<file path="src/rtl/mem_arbiter_pkg.sv">
// mem_arbiter_pkg
// Shared types and constants for the unified-memory arbiter.
//   addr_t / data_t : memory word address and data types
//   enable_t        : single-bit strobe type
//   be_t            : byte-enable vector (MEM_BE_W_DEFAULT bits)
//   arb_owner_e     : owner of the read response due in the next cycle
package mem_arbiter_pkg;

    localparam int ADDR_W               = 32;
    localparam int DATA_W               = 32;
    localparam int MEM_BE_W_DEFAULT     = DATA_W / 8;
    localparam int STARVE_LIMIT_DEFAULT = 4;

    typedef logic [ADDR_W-1:0]           addr_t;
    typedef logic [DATA_W-1:0]           data_t;
    typedef logic                        enable_t;
    typedef logic [MEM_BE_W_DEFAULT-1:0] be_t;

    typedef enum logic [1:0] {
        NONE   = 2'd0,
        RESP_I = 2'd1,
        RESP_D = 2'd2
    } arb_owner_e;

endpackage

</file>
<file path="src/rtl/mem_arbiter.sv">
// mem_arbiter
// Shares one single-port synchronous memory between the instruction-fetch
// port (imem) and the load/store port (dmem). One access is granted per
// cycle; dmem normally wins, but a fetch that has been refused STARVE_LIMIT
// consecutive cycles wins the next arbitration. Read data returns one cycle
// after the grant with an rvalid strobe on the owning port.
//
// Ports:
//   clk, rst                 clock, asynchronous active-high reset
//   imem_req_i/addr_i        fetch request (held until granted)
//   imem_gnt_o               fetch accepted this cycle
//   imem_rvalid_o/rdata_o    fetch data, cycle after grant
//   dmem_req_i/we_i/addr_i/be_i/wdata_i  load/store request (held until granted)
//   dmem_gnt_o               load/store accepted this cycle
//   dmem_rvalid_o/rdata_o    load data, cycle after a load grant
//   mem_en_o/we_o/be_o/addr_o/wdata_o    memory command, driven in the grant cycle
//   mem_rdata_i              memory read data, one cycle after a read command
//
// Build option: define MEM_ARB_STATS_EN to add conflict_cnt_o and
// imem_stall_cnt_o (32-bit wrapping event counters).
module mem_arbiter
    import mem_arbiter_pkg::*;
#(
    parameter int STARVE_LIMIT = STARVE_LIMIT_DEFAULT,
    parameter int MEM_BE_W     = MEM_BE_W_DEFAULT
) (
    input  logic                clk,
    input  logic                rst,
    input  logic                imem_req_i,
    input  addr_t               imem_addr_i,
    output logic                imem_gnt_o,
    output logic                imem_rvalid_o,
    output data_t               imem_rdata_o,
    input  logic                dmem_req_i,
    input  logic                dmem_we_i,
    input  addr_t               dmem_addr_i,
    input  logic [MEM_BE_W-1:0] dmem_be_i,
    input  data_t               dmem_wdata_i,
    output logic                dmem_gnt_o,
    output logic                dmem_rvalid_o,
    output data_t               dmem_rdata_o,
    output logic                mem_en_o,
    output logic                mem_we_o,
    output logic [MEM_BE_W-1:0] mem_be_o,
    output addr_t               mem_addr_o,
    output data_t               mem_wdata_o,
    input  data_t               mem_rdata_i
`ifdef MEM_ARB_STATS_EN
    ,
    output logic [31:0]         conflict_cnt_o,
    output logic [31:0]         imem_stall_cnt_o
`endif
);

    localparam int                WCNT_W   = $clog2(STARVE_LIMIT + 1);
    localparam logic [WCNT_W-1:0] WAIT_MAX = WCNT_W'(STARVE_LIMIT);

    enable_t           imem_gnt_s;
    enable_t           dmem_gnt_s;
    logic [WCNT_W-1:0] wait_cnt_r;
    logic [WCNT_W-1:0] wait_cnt_s;
    arb_owner_e        owner_r;
    arb_owner_e        owner_s;

    // Arbitration: dmem first unless the fetch has waited long enough.
    // Grants are suppressed while reset is asserted so all outputs read idle.
    always_comb begin
        imem_gnt_s = 1'b0;
        dmem_gnt_s = 1'b0;
        if (rst) begin
            imem_gnt_s = 1'b0;
            dmem_gnt_s = 1'b0;
        end else if (imem_req_i && (!dmem_req_i || (wait_cnt_r == WAIT_MAX))) begin
            imem_gnt_s = 1'b1;
        end else if (dmem_req_i) begin
            dmem_gnt_s = 1'b1;
        end else begin
            imem_gnt_s = 1'b0;
            dmem_gnt_s = 1'b0;
        end
    end

    // Next value of the fetch wait counter: count refusals, saturate, clear otherwise.
    always_comb begin
        wait_cnt_s = {WCNT_W{1'b0}};
        if (imem_req_i && !imem_gnt_s) begin
            if (wait_cnt_r == WAIT_MAX) begin
                wait_cnt_s = wait_cnt_r;
            end else begin
                wait_cnt_s = wait_cnt_r + WCNT_W'(1);
            end
        end else begin
            wait_cnt_s = {WCNT_W{1'b0}};
        end
    end

    // Next response owner: only read grants produce a response.
    always_comb begin
        owner_s = NONE;
        if (imem_gnt_s) begin
            owner_s = RESP_I;
        end else if (dmem_gnt_s && !dmem_we_i) begin
            owner_s = RESP_D;
        end else begin
            owner_s = NONE;
        end
    end

    // State registers: wait counter and response owner.
    always_ff @(posedge clk or posedge rst) begin
        if (rst) begin
            wait_cnt_r <= {WCNT_W{1'b0}};
            owner_r    <= NONE;
        end else begin
            wait_cnt_r <= wait_cnt_s;
            owner_r    <= owner_s;
        end
    end

    // Memory command mux: the granted port drives the macro in the grant cycle.
    always_comb begin
        mem_we_o    = 1'b0;
        mem_be_o    = {MEM_BE_W{1'b0}};
        mem_addr_o  = {ADDR_W{1'b0}};
        mem_wdata_o = {DATA_W{1'b0}};
        if (imem_gnt_s) begin
            mem_we_o    = 1'b0;
            mem_be_o    = {MEM_BE_W{1'b1}};
            mem_addr_o  = imem_addr_i;
            mem_wdata_o = {DATA_W{1'b0}};
        end else if (dmem_gnt_s) begin
            mem_we_o    = dmem_we_i;
            mem_be_o    = dmem_be_i;
            mem_addr_o  = dmem_addr_i;
            mem_wdata_o = dmem_wdata_i;
        end else begin
            mem_we_o    = 1'b0;
            mem_be_o    = {MEM_BE_W{1'b0}};
            mem_addr_o  = {ADDR_W{1'b0}};
            mem_wdata_o = {DATA_W{1'b0}};
        end
    end

    // Response steering: read data reaches only the owning port, zero elsewhere.
    always_comb begin
        imem_rvalid_o = 1'b0;
        dmem_rvalid_o = 1'b0;
        imem_rdata_o  = {DATA_W{1'b0}};
        dmem_rdata_o  = {DATA_W{1'b0}};
        case (owner_r)
            RESP_I: begin
                imem_rvalid_o = 1'b1;
                imem_rdata_o  = mem_rdata_i;
            end
            RESP_D: begin
                dmem_rvalid_o = 1'b1;
                dmem_rdata_o  = mem_rdata_i;
            end
            NONE: begin
                imem_rvalid_o = 1'b0;
                dmem_rvalid_o = 1'b0;
            end
            default: begin
                imem_rvalid_o = 1'b0;
                dmem_rvalid_o = 1'b0;
            end
        endcase
    end

    assign imem_gnt_o = imem_gnt_s;
    assign dmem_gnt_o = dmem_gnt_s;
    assign mem_en_o   = imem_gnt_s | dmem_gnt_s;

`ifdef MEM_ARB_STATS_EN
    logic [31:0] conflict_cnt_r;
    logic [31:0] imem_stall_cnt_r;

    // Event counters: simultaneous requests and refused fetch cycles (wrapping).
    always_ff @(posedge clk or posedge rst) begin
        if (rst) begin
            conflict_cnt_r   <= 32'd0;
            imem_stall_cnt_r <= 32'd0;
        end else begin
            if (imem_req_i && dmem_req_i) begin
                conflict_cnt_r <= conflict_cnt_r + 32'd1;
            end else begin
                conflict_cnt_r <= conflict_cnt_r;
            end
            if (imem_req_i && !imem_gnt_s) begin
                imem_stall_cnt_r <= imem_stall_cnt_r + 32'd1;
            end else begin
                imem_stall_cnt_r <= imem_stall_cnt_r;
            end
        end
    end

    assign conflict_cnt_o   = conflict_cnt_r;
    assign imem_stall_cnt_o = imem_stall_cnt_r;
`endif

endmodule

</file>
<file path="config.mk">
export PLATFORM = ihp-sg13g2
export DESIGN_NAME = mem_arbiter
export DESIGN_NICKNAME = d
export VERILOG_FILES = /design/src/rtl/mem_arbiter_pkg.sv /design/src/rtl/mem_arbiter.sv
export SDC_FILE = /design/constraint.sdc
export NUM_CORES = 1
export LEC_CHECK = 0
export BUFFER_PORTS_ARGS = -buffer_cell sg13g2_buf_4
export CORE_MARGIN = 22
export CORE_UTILIZATION = 31
export CTS_CLUSTER_DIAMETER = 60
export DETAILED_ROUTE_END_ITERATION = 7
export PLACE_DENSITY = 0.93
export SLEW_MARGIN = 20
export SYNTH_ARGS = -nofsm -noshare
export SYNTH_HDL_FRONTEND = slang
export SYNTH_SLANG_ARGS = --single-unit
</file>
<file path="constraint.sdc">
create_clock -name clk -period 3.65 [get_ports clk]
set_input_delay 1.095 -clock clk [delete_from_list [all_inputs] [get_ports clk]]
set_output_delay 1.095 -clock clk [all_outputs]
set_load 0.05 [all_outputs]
</file>
<file path="ihp-sg13g2_excerpts/config.mk">
# Some lines of ihp-sg13g2/config.mk
# A value set with ?= is a default, which the design's own settings replace.
export DONT_USE_CELLS += \
sg13g2_lgcp_1 \
sg13g2_sighold \
sg13g2_slgcp_1 \
sg13g2_dfrbp_2
export MIN_ROUTING_LAYER    ?= Metal2
export MAX_ROUTING_LAYER    ?= Metal5
</file>
<file path="ihp-sg13g2_excerpts/tech.lef">
# Some lines of ihp-sg13g2/lef/sg13g2_tech.lef
LAYER Metal2
  TYPE ROUTING ;
  DIRECTION VERTICAL ;
  PITCH 0.48 ;
  WIDTH 0.20 ;
END Metal2
LAYER Metal3
  TYPE ROUTING ;
  DIRECTION HORIZONTAL ;
  PITCH 0.42 ;
  WIDTH 0.20 ;
END Metal3
LAYER Metal4
  TYPE ROUTING ;
  DIRECTION VERTICAL ;
  PITCH 0.48 ;
  WIDTH 0.20 ;
END Metal4
LAYER Metal5
  TYPE ROUTING ;
  DIRECTION HORIZONTAL ;
  PITCH 0.42 ;
  WIDTH 0.20 ;
END Metal5
# Some lines of ihp-sg13g2/lef/sg13g2_stdcell.lef
SITE CoreSite
  CLASS CORE ;
  SIZE 0.48 BY 3.78 ;
END CoreSite
</file>
<file path="ihp-sg13g2_excerpts/setRC.tcl">
# Some lines of ihp-sg13g2/setRC.tcl
# kohm/um and pF/um, for estimates until the routed wires are extracted.
set_layer_rc -layer Metal2 -resistance 2.53519E-03 -capacitance 1.69121E-04
set_layer_rc -layer Metal3 -resistance 1.54329E-03 -capacitance 1.82832E-04
set_layer_rc -layer Metal4 -resistance 6.31424E-04 -capacitance 1.66454E-04
set_layer_rc -layer Metal5 -resistance 6.84051E-04 -capacitance 8.57431E-05
set_wire_rc -signal -resistance 2.07259E-03 -capacitance 1.73072E-04
set_wire_rc -clock -resistance 2.48603E-03 -capacitance 1.44812E-04
</file>
<file path="ihp-sg13g2_excerpts/cells.lib">
/* Excerpt of the cell library that the flow read, with its values unchanged. It holds, for a
   selection of cell families, the type with the most instances after synthesis of the first run.
   Some cells of the worst setup path after synthesis of the first run are included. Delay tables
   are given for some arcs of that path. Other cells, attributes and tables are omitted. */
/* ihp-sg13g2/lib/sg13g2_stdcell_typ_1p20V_25C.lib */
library (sg13g2_stdcell_typ_1p20V_25C) {
  delay_model : table_lookup;
  capacitive_load_unit (1,pf);
  leakage_power_unit : "1pW";
  time_unit : "1ns";
  voltage_unit : "1V";
  nom_temperature : 25;
  nom_voltage : 1.2;
  operating_conditions (sg13g2_stdcell_typ_1p20V_25C) {
    process : 1;
    temperature : 25;
    voltage : 1.2;
  }
  lu_table_template (TIMING_DELAY_7x7ds1) {
    variable_1 : input_net_transition;
    variable_2 : total_output_net_capacitance;
  }
  cell (sg13g2_and2_1) {
    area : 9.072;
    cell_leakage_power : 137.61;
    pin (X) {
      direction : "output";
      function : "(A*B)";
      max_capacitance : 0.3;
    }
    pin (A) {
      direction : "input";
      capacitance : 0.00254256;
      rise_capacitance : 0.00254437;
      fall_capacitance : 0.00254074;
    }
    pin (B) {
      direction : "input";
      capacitance : 0.00253612;
      rise_capacitance : 0.0025895;
      fall_capacitance : 0.00248274;
    }
  }
  cell (sg13g2_inv_1) {
    area : 5.4432;
    cell_leakage_power : 63.0032;
    pin (Y) {
      direction : "output";
      function : "!(A)";
      max_capacitance : 0.3;
      timing () {
        related_pin : "A";
        timing_sense : negative_unate;
        timing_type : combinational;
        cell_rise (TIMING_DELAY_7x7ds1) {
          index_1 ("0.0186, 0.0966, 0.174, 0.3294, 0.6408, 1.263, 2.5074");
          index_2 ("0.001, 0.0234, 0.039, 0.0648, 0.108, 0.18, 0.3");
          values ( \
            "0.0205647, 0.0848969, 0.128137, 0.199515, 0.318905, 0.518173, 0.849492", \
            "0.0398334, 0.127379, 0.172342, 0.243951, 0.363448, 0.563548, 0.894211", \
            "0.0494593, 0.16103, 0.211237, 0.285953, 0.405855, 0.604919, 0.93662", \
            "0.06145, 0.213087, 0.276414, 0.363301, 0.491278, 0.693125, 1.02497", \
            "0.0755205, 0.288689, 0.374069, 0.487653, 0.64212, 0.86334, 1.20383", \
            "0.0904964, 0.386189, 0.508826, 0.663145, 0.869187, 1.1435, 1.52963", \
            "0.103076, 0.507299, 0.680755, 0.904929, 1.19043, 1.56201, 2.05537" \
          );
        }
      }
    }
    pin (A) {
      direction : "input";
      capacitance : 0.00286745;
      rise_capacitance : 0.0029192;
      fall_capacitance : 0.00281571;
    }
  }
  cell (sg13g2_nand2_1) {
    area : 7.2576;
    cell_leakage_power : 81.2456;
    pin (Y) {
      direction : "output";
      function : "!(A*B)";
      max_capacitance : 0.3;
    }
    pin (A) {
      direction : "input";
      capacitance : 0.00288593;
      rise_capacitance : 0.00292764;
      fall_capacitance : 0.00284422;
    }
    pin (B) {
      direction : "input";
      capacitance : 0.00297812;
      rise_capacitance : 0.00309603;
      fall_capacitance : 0.0028602;
    }
  }
  cell (sg13g2_o21ai_1) {
    area : 9.072;
    pin (Y) {
      direction : "output";
      function : "!((A1+A2)*B1)";
      max_capacitance : 0.3;
      timing () {
        related_pin : "A2";
        timing_sense : negative_unate;
        timing_type : combinational;
        cell_rise (TIMING_DELAY_7x7ds1) {
          index_1 ("0.0186, 0.0966, 0.174, 0.3294, 0.6408, 1.263, 2.5074");
          index_2 ("0.001, 0.0234, 0.039, 0.0648, 0.108, 0.18, 0.3");
          values ( \
            "0.0584838, 0.216364, 0.323736, 0.501108, 0.797254, 1.29094, 2.11355", \
            "0.0878974, 0.251992, 0.359716, 0.537206, 0.834034, 1.32767, 2.1505", \
            "0.108542, 0.286795, 0.394957, 0.572486, 0.869307, 1.3633, 2.186", \
            "0.138326, 0.351492, 0.466028, 0.646014, 0.942668, 1.43697, 2.25916", \
            "0.182284, 0.454787, 0.590403, 0.787454, 1.09313, 1.58775, 2.4096", \
            "0.246029, 0.602823, 0.773941, 1.01491, 1.36082, 1.8818, 2.7062", \
            "0.341258, 0.812032, 1.03885, 1.34698, 1.78162, 2.39048, 3.28783" \
          );
        }
      }
    }
    pin (A1) {
      direction : "input";
      capacitance : 0.00337155;
      rise_capacitance : 0.00346418;
      fall_capacitance : 0.00327892;
    }
    pin (A2) {
      direction : "input";
      capacitance : 0.0033406;
      rise_capacitance : 0.00352754;
      fall_capacitance : 0.00315366;
    }
    pin (B1) {
      direction : "input";
      capacitance : 0.00320963;
      rise_capacitance : 0.00329962;
      fall_capacitance : 0.00311964;
    }
  }
}
</file>
* The excerpt's cells in the synthesized netlist of the first run *
instances and area
  cell                           count  total area (µm²)
  and2_1                         97     880.0
  inv_1                          35     190.5
  nand2_1                        34     246.8
  o21ai_1                        33     299.4
  types not in the excerpt (14)  43     658.6
  total                          242    2275.3

* Worst setup path after synthesis of the first run, arc by arc *
OpenSTA, ideal clock, no wires.

start of the path
  kind = input to output
  arrival at the input port = 1.0950 ns

arcs
  cell     arc      transitions   input slew (ns)  fanout  load capacitance (pF)  arc delay (ns)  arrival at the output (ns)
  inv_1    A -> Y   fall -> rise  0.0000           6       0.0286                 0.0890          1.1840
  nand3_1  B -> Y   rise -> fall  0.1199           1       0.0036                 0.1013          1.2853
  buf_4    A -> X   fall -> fall  0.0656           10      0.0450                 0.1157          1.4010
  buf_8    A -> X   fall -> fall  0.0494           10      0.0315                 0.0886          1.4896
  o21ai_1  A2 -> Y  fall -> rise  0.0283           1       0.0500                 0.4038          1.8934

end of the path
  arrival time = 1.8934 ns
  required time = 2.5550 ns
  slack = 0.6616 ns

==> reports/results.ini, run 1 <==
[global_routing]
track_usage_pct=12.7
overflow=0
grt_pass1_vias=2431
antenna_found_initial=0
grt_max_degree=9
grt_pass1_wl_um=22200

[routing]
drc=0
drtPass1Iterations=4
wl_metal3_um=8670
top_layer=Metal4
drt-metal2-wl_um=7270
wl_per_cell_um=30.6
routed_wirelength_um=16100
viasPerCell=4.47
vias=2361
ant_nets=0
drt-initial-drc-count=107
wl_metal4_um=184

[cts]
cts_max_level=1
cts_setup_buffers=0
holdBufCountCts=0
cts_buffers=3
clock_path_buffers=2
cts-root-buf=buf_4
insertion_delay_ns=0.16
clk_pin_slew_ns=0.03
cts_resized=0
cts_tree=done
cts_sinks=5

[layout]
areaGrowthSynthToFinish_pct=177
layout-drive-gt1-share_pct=52.7
nets=666
fin_area_um2=6300
antennaDiodeCount=0

[worst_hold_path]
hold_class=reg -> reg
min_to=wait_cnt_r[2]$_DFFE_PP0P_
holdPathStages=2
min_from=wait_cnt_r[2]$_DFFE_PP0P_

[setup_path]
cp.required_ns=2.55
worst-setup-path-type=in -> out
worst-r2r-cell-count=5
ff2ff_setup_slack_ns=2.52
arrival_ns=2.13
r2r-start=wait_cnt_r[1]$_DFFE_PP0P_
cp_max_fo=8
start_kind=input port
r2r_end=owner_r[0]$_DFF_PP0_
cp-end-kind=primary output

[pwr]
vdd_drop_max_uv=634
powerDensity_nw_per_um2=70.0
p_switching_uw=183
p_comb_share_pct=71.1
swShare_pct=41.6
p_leak_nw=142
seq_power_share_pct=18.4
p_int_uw=257
power_frac_clock_pct=10.5

[sta]
finalHoldViolCount=0
fin_skew_ns=0.00197
finalCriticalPeriod_ns=3.22
min_period_over_period_pct=88.3
tns_ns=0
rsz0062_at_grt=no
setup_violations=0
max_freq_mhz=310
drv_slew=0
drv_fanout=0
maxSlewHeadroom_pct=89.0
tightestPinTransition_ns=0.275

[floorplanning]
initial_core_util_pct=32.0
fp.dieArea_um2=16800
coreArea_um2=7110
die_w_um=130
die_h_um=130
tapCellCount=0
num_io_pins=275
rows=22

[place]
dp_hpwl_um=15300
io_buffers=274
gp_congestion=0.705
placed_area_um2=6250

[synthesis]
synth_top_cell_area_share_pct=38.7
yosys_most_used_dff=dfrbpq_1
yosysWarningCount=1
synth.distinct_cells=18
synth_commonest_cells=and2_1, inv_1, nand2_1, o21ai_1, buf_1
yosys-top-cells-area=and2_1, o21ai_1, nand2_1
synth-seq-area-share_pct=10.8
synthCells=242
synthesis.area_um2=2280
synth_top_area_cell=and2_1
synth.most_common_cell=and2_1
ys_seq_elements=5
syn_nets=379
avgSynthCellArea_um2=9.40

[run]
cap_violations=0

[run_status]
outcome=finished, final reports clean

==> cells in the final DEF, fill, tap and decap left out, drive strengths merged <==
| master | count |
|---|---|
| and2 | 97 |
| xnor2 | 1 |
| nor2b | 5 |
| and3 | 3 |
| nand2 | 34 |
| inv | 36 |
| dfrbpq | 5 |
| nand2b | 2 |
| a21oi | 1 |
| buf | 304 |
| xor2 | 1 |
| nor2 | 1 |
| nand3 | 1 |
| a21o | 4 |
| o21ai | 33 |
==> power groups by stage <==
stage,clock network [mW],registers (mW),logic (mW)
final,0.0463,0.0810,0.313
after global routing,0.0508,0.0812,0.327
after CTS,0.0464,0.0810,0.314
after detailed placement,0,0.0816,0.313
after global placement,0,0.0815,0.308
after floorplan,0,0.0809,0.149
==> cells by family after synthesis <==
kind of cell	Yosys count	synth area share [%]
AO/OA/AOI/OAI	38	16.0
AND/OR/NAND/NOR	143	54.7
buffers and inverters	54	17.2
flip-flops	5	10.8
XOR/XNOR	2	1.28
==> per-stage QoR <==
step | util [%] | hold slack, ns | instances | setup WS [ns] | total power [mW]
detailed placement | 87.9 | 0.366 | 524 | 0.438 | 0.395
floorplan | - | 0.346 | 242 | 0.662 | 0.230
global placement | 87.9 | 0.375 | 524 | 0.501 | 0.389
CTS | 88.6 | 0.378 | 528 | 0.432 | 0.442
finish | 88.6 | 0.374 | 528 | 0.427 | 0.441
global route | 88.6 | 0.412 | 528 | 0.313 | 0.459
==> worst max-delay path by stage <==
stage | slack (ns) | cells after the start | startpoint | endpoint
after floorplan | 0.66 | 5 | rst | mem_addr_o[10]
after global placement | 0.50 | 9 | imem_req_i | mem_addr_o[0]
after detailed placement | 0.44 | 9 | imem_req_i | mem_addr_o[17]
after CTS | 0.43 | 9 | imem_req_i | mem_addr_o[17]
after global routing | 0.31 | 9 | rst | mem_addr_o[17]
final | 0.43 | 9 | imem_req_i | mem_addr_o[9]
==> routing by layer <==
layer | global-route usage, % | vias to the layer above
Metal3 | 23.7 | 38
Metal5 | 0 | -
Metal4 | 0 | 0
Metal1 | - | 1297
Metal2 | 27.4 | 1026
==> state kept, by name, summed over array words and instances, names as in the netlist <==
signal      count
wait_cnt_r      3
owner_r         2
==> critical path, stage by stage <==
cell     delay, ns
buf_4         0.06
nor2b_1       0.08
a21oi_2       0.11
buf_1         0.16
buf_1         0.13
buf_1         0.17
nand2_1       0.10
o21ai_1       0.06
buf_4         0.16
==> layout make-up <==
type	count	area, µm²
Inverter	35	191
Multi-Input combinational cell	183	1640
Sequential cell	5	245
Clock inverter	1	5.44
Fill cell	253	809
Clock buffer	3	43.5
Timing Repair Buffer	301	4170
Note: power is estimated with default switching activity, not from simulation.
==> run 2: changes to the inputs <==
--- a/config.mk
+++ b/config.mk
@@ -6,6 +6,7 @@
 export NUM_CORES = 1
 export LEC_CHECK = 0
 export BUFFER_PORTS_ARGS = -buffer_cell sg13g2_buf_4
+export CORE_ASPECT_RATIO = 0.7
 export CORE_MARGIN = 22
 export CORE_UTILIZATION = 31
 export CTS_CLUSTER_DIAMETER = 60
==> run 2 against run 1 <==
Against the previous run:
- sequential share of layout area unchanged
- via count grew 5.7%
- clock power about the same
- routed wire length grew 5.2%
- global-route usage grew 0.45 points
- worst hold slack better by 0.0076 ns
- first-iteration DRC count up 25%
- non-clock buffer count did not move
- critical path depth is 1 lower
- die area grew 0.71%
- utilization rose by 1.9 points
- final area unchanged
==> reports/results.ini, run 2 (same netlist as run 1, synthesis figures left out) <==
[setup_path]
start_kind=input port  ; unchanged
cp.required_ns=2.55  ; about the same
r2r_end=owner_r[0]$_DFF_PP0_  ; unchanged
worst-setup-path-type=in -> out  ; unchanged
cp-end-kind=primary output  ; unchanged
ff2ff_setup_slack_ns=2.68  ; was 2.52 ns
worst-r2r-cell-count=5  ; unchanged
arrival_ns=2.13  ; about the same
r2r-start=wait_cnt_r[1]$_DFFE_PP0P_  ; unchanged
cp_max_fo=8  ; unchanged

[global_routing]
grt_pass1_vias=2510  ; was 2,431
grt_max_degree=9  ; unchanged
grt_pass1_wl_um=23200  ; was 22,200 µm
overflow=0  ; unchanged
track_usage_pct=13.1  ; was 12.7%
antenna_found_initial=0  ; unchanged

[routing]
drtPass1Iterations=4  ; unchanged
drc=0  ; unchanged
viasPerCell=4.73  ; was 4.47
vias=2496  ; was 2,361
ant_nets=0  ; unchanged
drt-initial-drc-count=134  ; was 107
wl_per_cell_um=32.1  ; was 30.6 µm
routed_wirelength_um=17000  ; was 16,100 µm

[layout]
reg_top3=wait_cnt_r x3, owner_r x2  ; unchanged
final_common_cell=buf_4  ; unchanged
antennaDiodeCount=0  ; unchanged
areaGrowthSynthToFinish_pct=177  ; unchanged
nets=666  ; unchanged
layout-drive-gt1-share_pct=52.7  ; unchanged
nFillCells=212  ; was 253
layout_common_cells=buf_4, and2_1, inv_1  ; unchanged
regMostFlops=wait_cnt_r  ; unchanged
layout.cells.non_filler=528  ; unchanged
largest_reg_flops=3  ; unchanged

[place]
io_buffers=274  ; unchanged
pre_cts_ws_ns=0.433  ; was 0.438 ns
dp.cells=524  ; unchanged
gp_congestion=0.713  ; was 0.705
dp_hpwl_um=15900  ; was 15,300 µm

[sta]
drv_fanout=0  ; unchanged
finalHoldViolCount=0  ; unchanged
max_freq_mhz=310  ; about the same
fin_skew_ns=0.00361  ; was 0.00197 ns
tightestPinTransition_ns=0.197  ; was 0.275 ns
layout_setup_ws_ns=0.425  ; was 0.427 ns
min_period_over_period_pct=88.4  ; was 88.3%
setup_violations=0  ; unchanged
tns_ns=0  ; unchanged
drv_slew=0  ; unchanged
maxSlewHeadroom_pct=92.1  ; was 89.0%
finalCriticalPeriod_ns=3.23  ; was 3.22 ns
rsz0062_at_grt=no  ; unchanged

[cts]
cts_setup_buffers=0  ; unchanged
holdBufCountCts=0  ; unchanged
cts_tree=done  ; unchanged
clock_path_buffers=2  ; unchanged
clk_pin_slew_ns=0.03  ; about the same
insertion_delay_ns=0.16  ; about the same
cts_sinks=5  ; unchanged
cts-root-buf=buf_4  ; unchanged
cts_resized=0  ; unchanged
cts_buffers=3  ; unchanged
cts_max_level=1  ; unchanged

[floorplanning]
rows=18  ; was 22
coreArea_um2=6960  ; was 7110 µm²
num_io_pins=275  ; unchanged
tapCellCount=0  ; unchanged
initial_core_util_pct=32.7  ; was 32.0%
fp.dieArea_um2=16900  ; was 16,800 µm²
die_w_um=146  ; was 130 µm
die_h_um=116  ; was 130 µm

[worst_hold_path]
hold_class=reg -> reg  ; unchanged
min_to=wait_cnt_r[1]$_DFFE_PP0P_  ; was wait_cnt_r[2]$_DFFE_PP0P_
holdPathStages=2  ; unchanged
min_from=wait_cnt_r[0]$_DFFE_PP0P_  ; was wait_cnt_r[2]$_DFFE_PP0P_

[pwr]
p_leak_nw=139  ; was 142 nW
power_uw=443  ; was 441 µW
powerDensity_nw_per_um2=70.4  ; was 70.0 nW/µm²
vdd_drop_max_uv=712  ; was 634 µV

[run]
cap_violations=0  ; unchanged

[run_status]
outcome=finished, final reports clean  ; unchanged

[run 2: through the flow]
stage | hold slack, ns | utilization [%] | area [µm²]
after floorplan | 0.346 | - | 2280
after global placement | 0.369 | 89.8 | 6250
after detailed placement | 0.372 | 89.8 | 6250
after CTS | 0.379 | 90.5 | 6300
after global routing | 0.411 | 90.5 | 6300
final | 0.382 | 90.5 | 6300
[run 2: power breakdown]
part	switching [mW]	internal [mW]
Combinational	0.168	0.148
Clock	0.0156	0.0307
Sequential	0.00227	0.0787
[run 2: layer usage]
layer	up-vias	wire (µm)	global-route usage (%)
Metal1	1297	-	-
Metal2	1128	8120	30.0
Metal3	71	8520	23.2
Metal4	0	321	0.0538
Metal5	-	0	0
[run 2: final cells by class]
class | count | area, µm² | area share, %
clock buffer | 3 | 43.5 | 0.692
clock inverter | 1 | 5.44 | 0.0865
inverter | 35 | 191 | 3.03
multi-input combinational | 183 | 1640 | 26.0
sequential | 5 | 245 | 3.89
timing repair buffer | 301 | 4170 | 66.3
[run 2: how the worst max path moves through the flow]
stage | start | end | slack [ns] | cells past startpoint
finish | imem_req_i | mem_wdata_o[15] | 0.42 | 8
global route | rst | mem_wdata_o[15] | 0.34 | 8
CTS | imem_req_i | mem_wdata_o[15] | 0.43 | 8
detailed placement | imem_req_i | mem_wdata_o[15] | 0.43 | 8
global placement | imem_req_i | mem_wdata_o[20] | 0.52 | 8
floorplan | rst | mem_addr_o[10] | 0.66 | 5
[run 2: critical path, cell delays in order]
cell and delay [ns]:
buf_4 0.06, nor2b_1 0.09, a21oi_2 0.14, buf_1 0.15
buf_1 0.18, buf_1 0.16, and2_1 0.13, buf_4 0.13
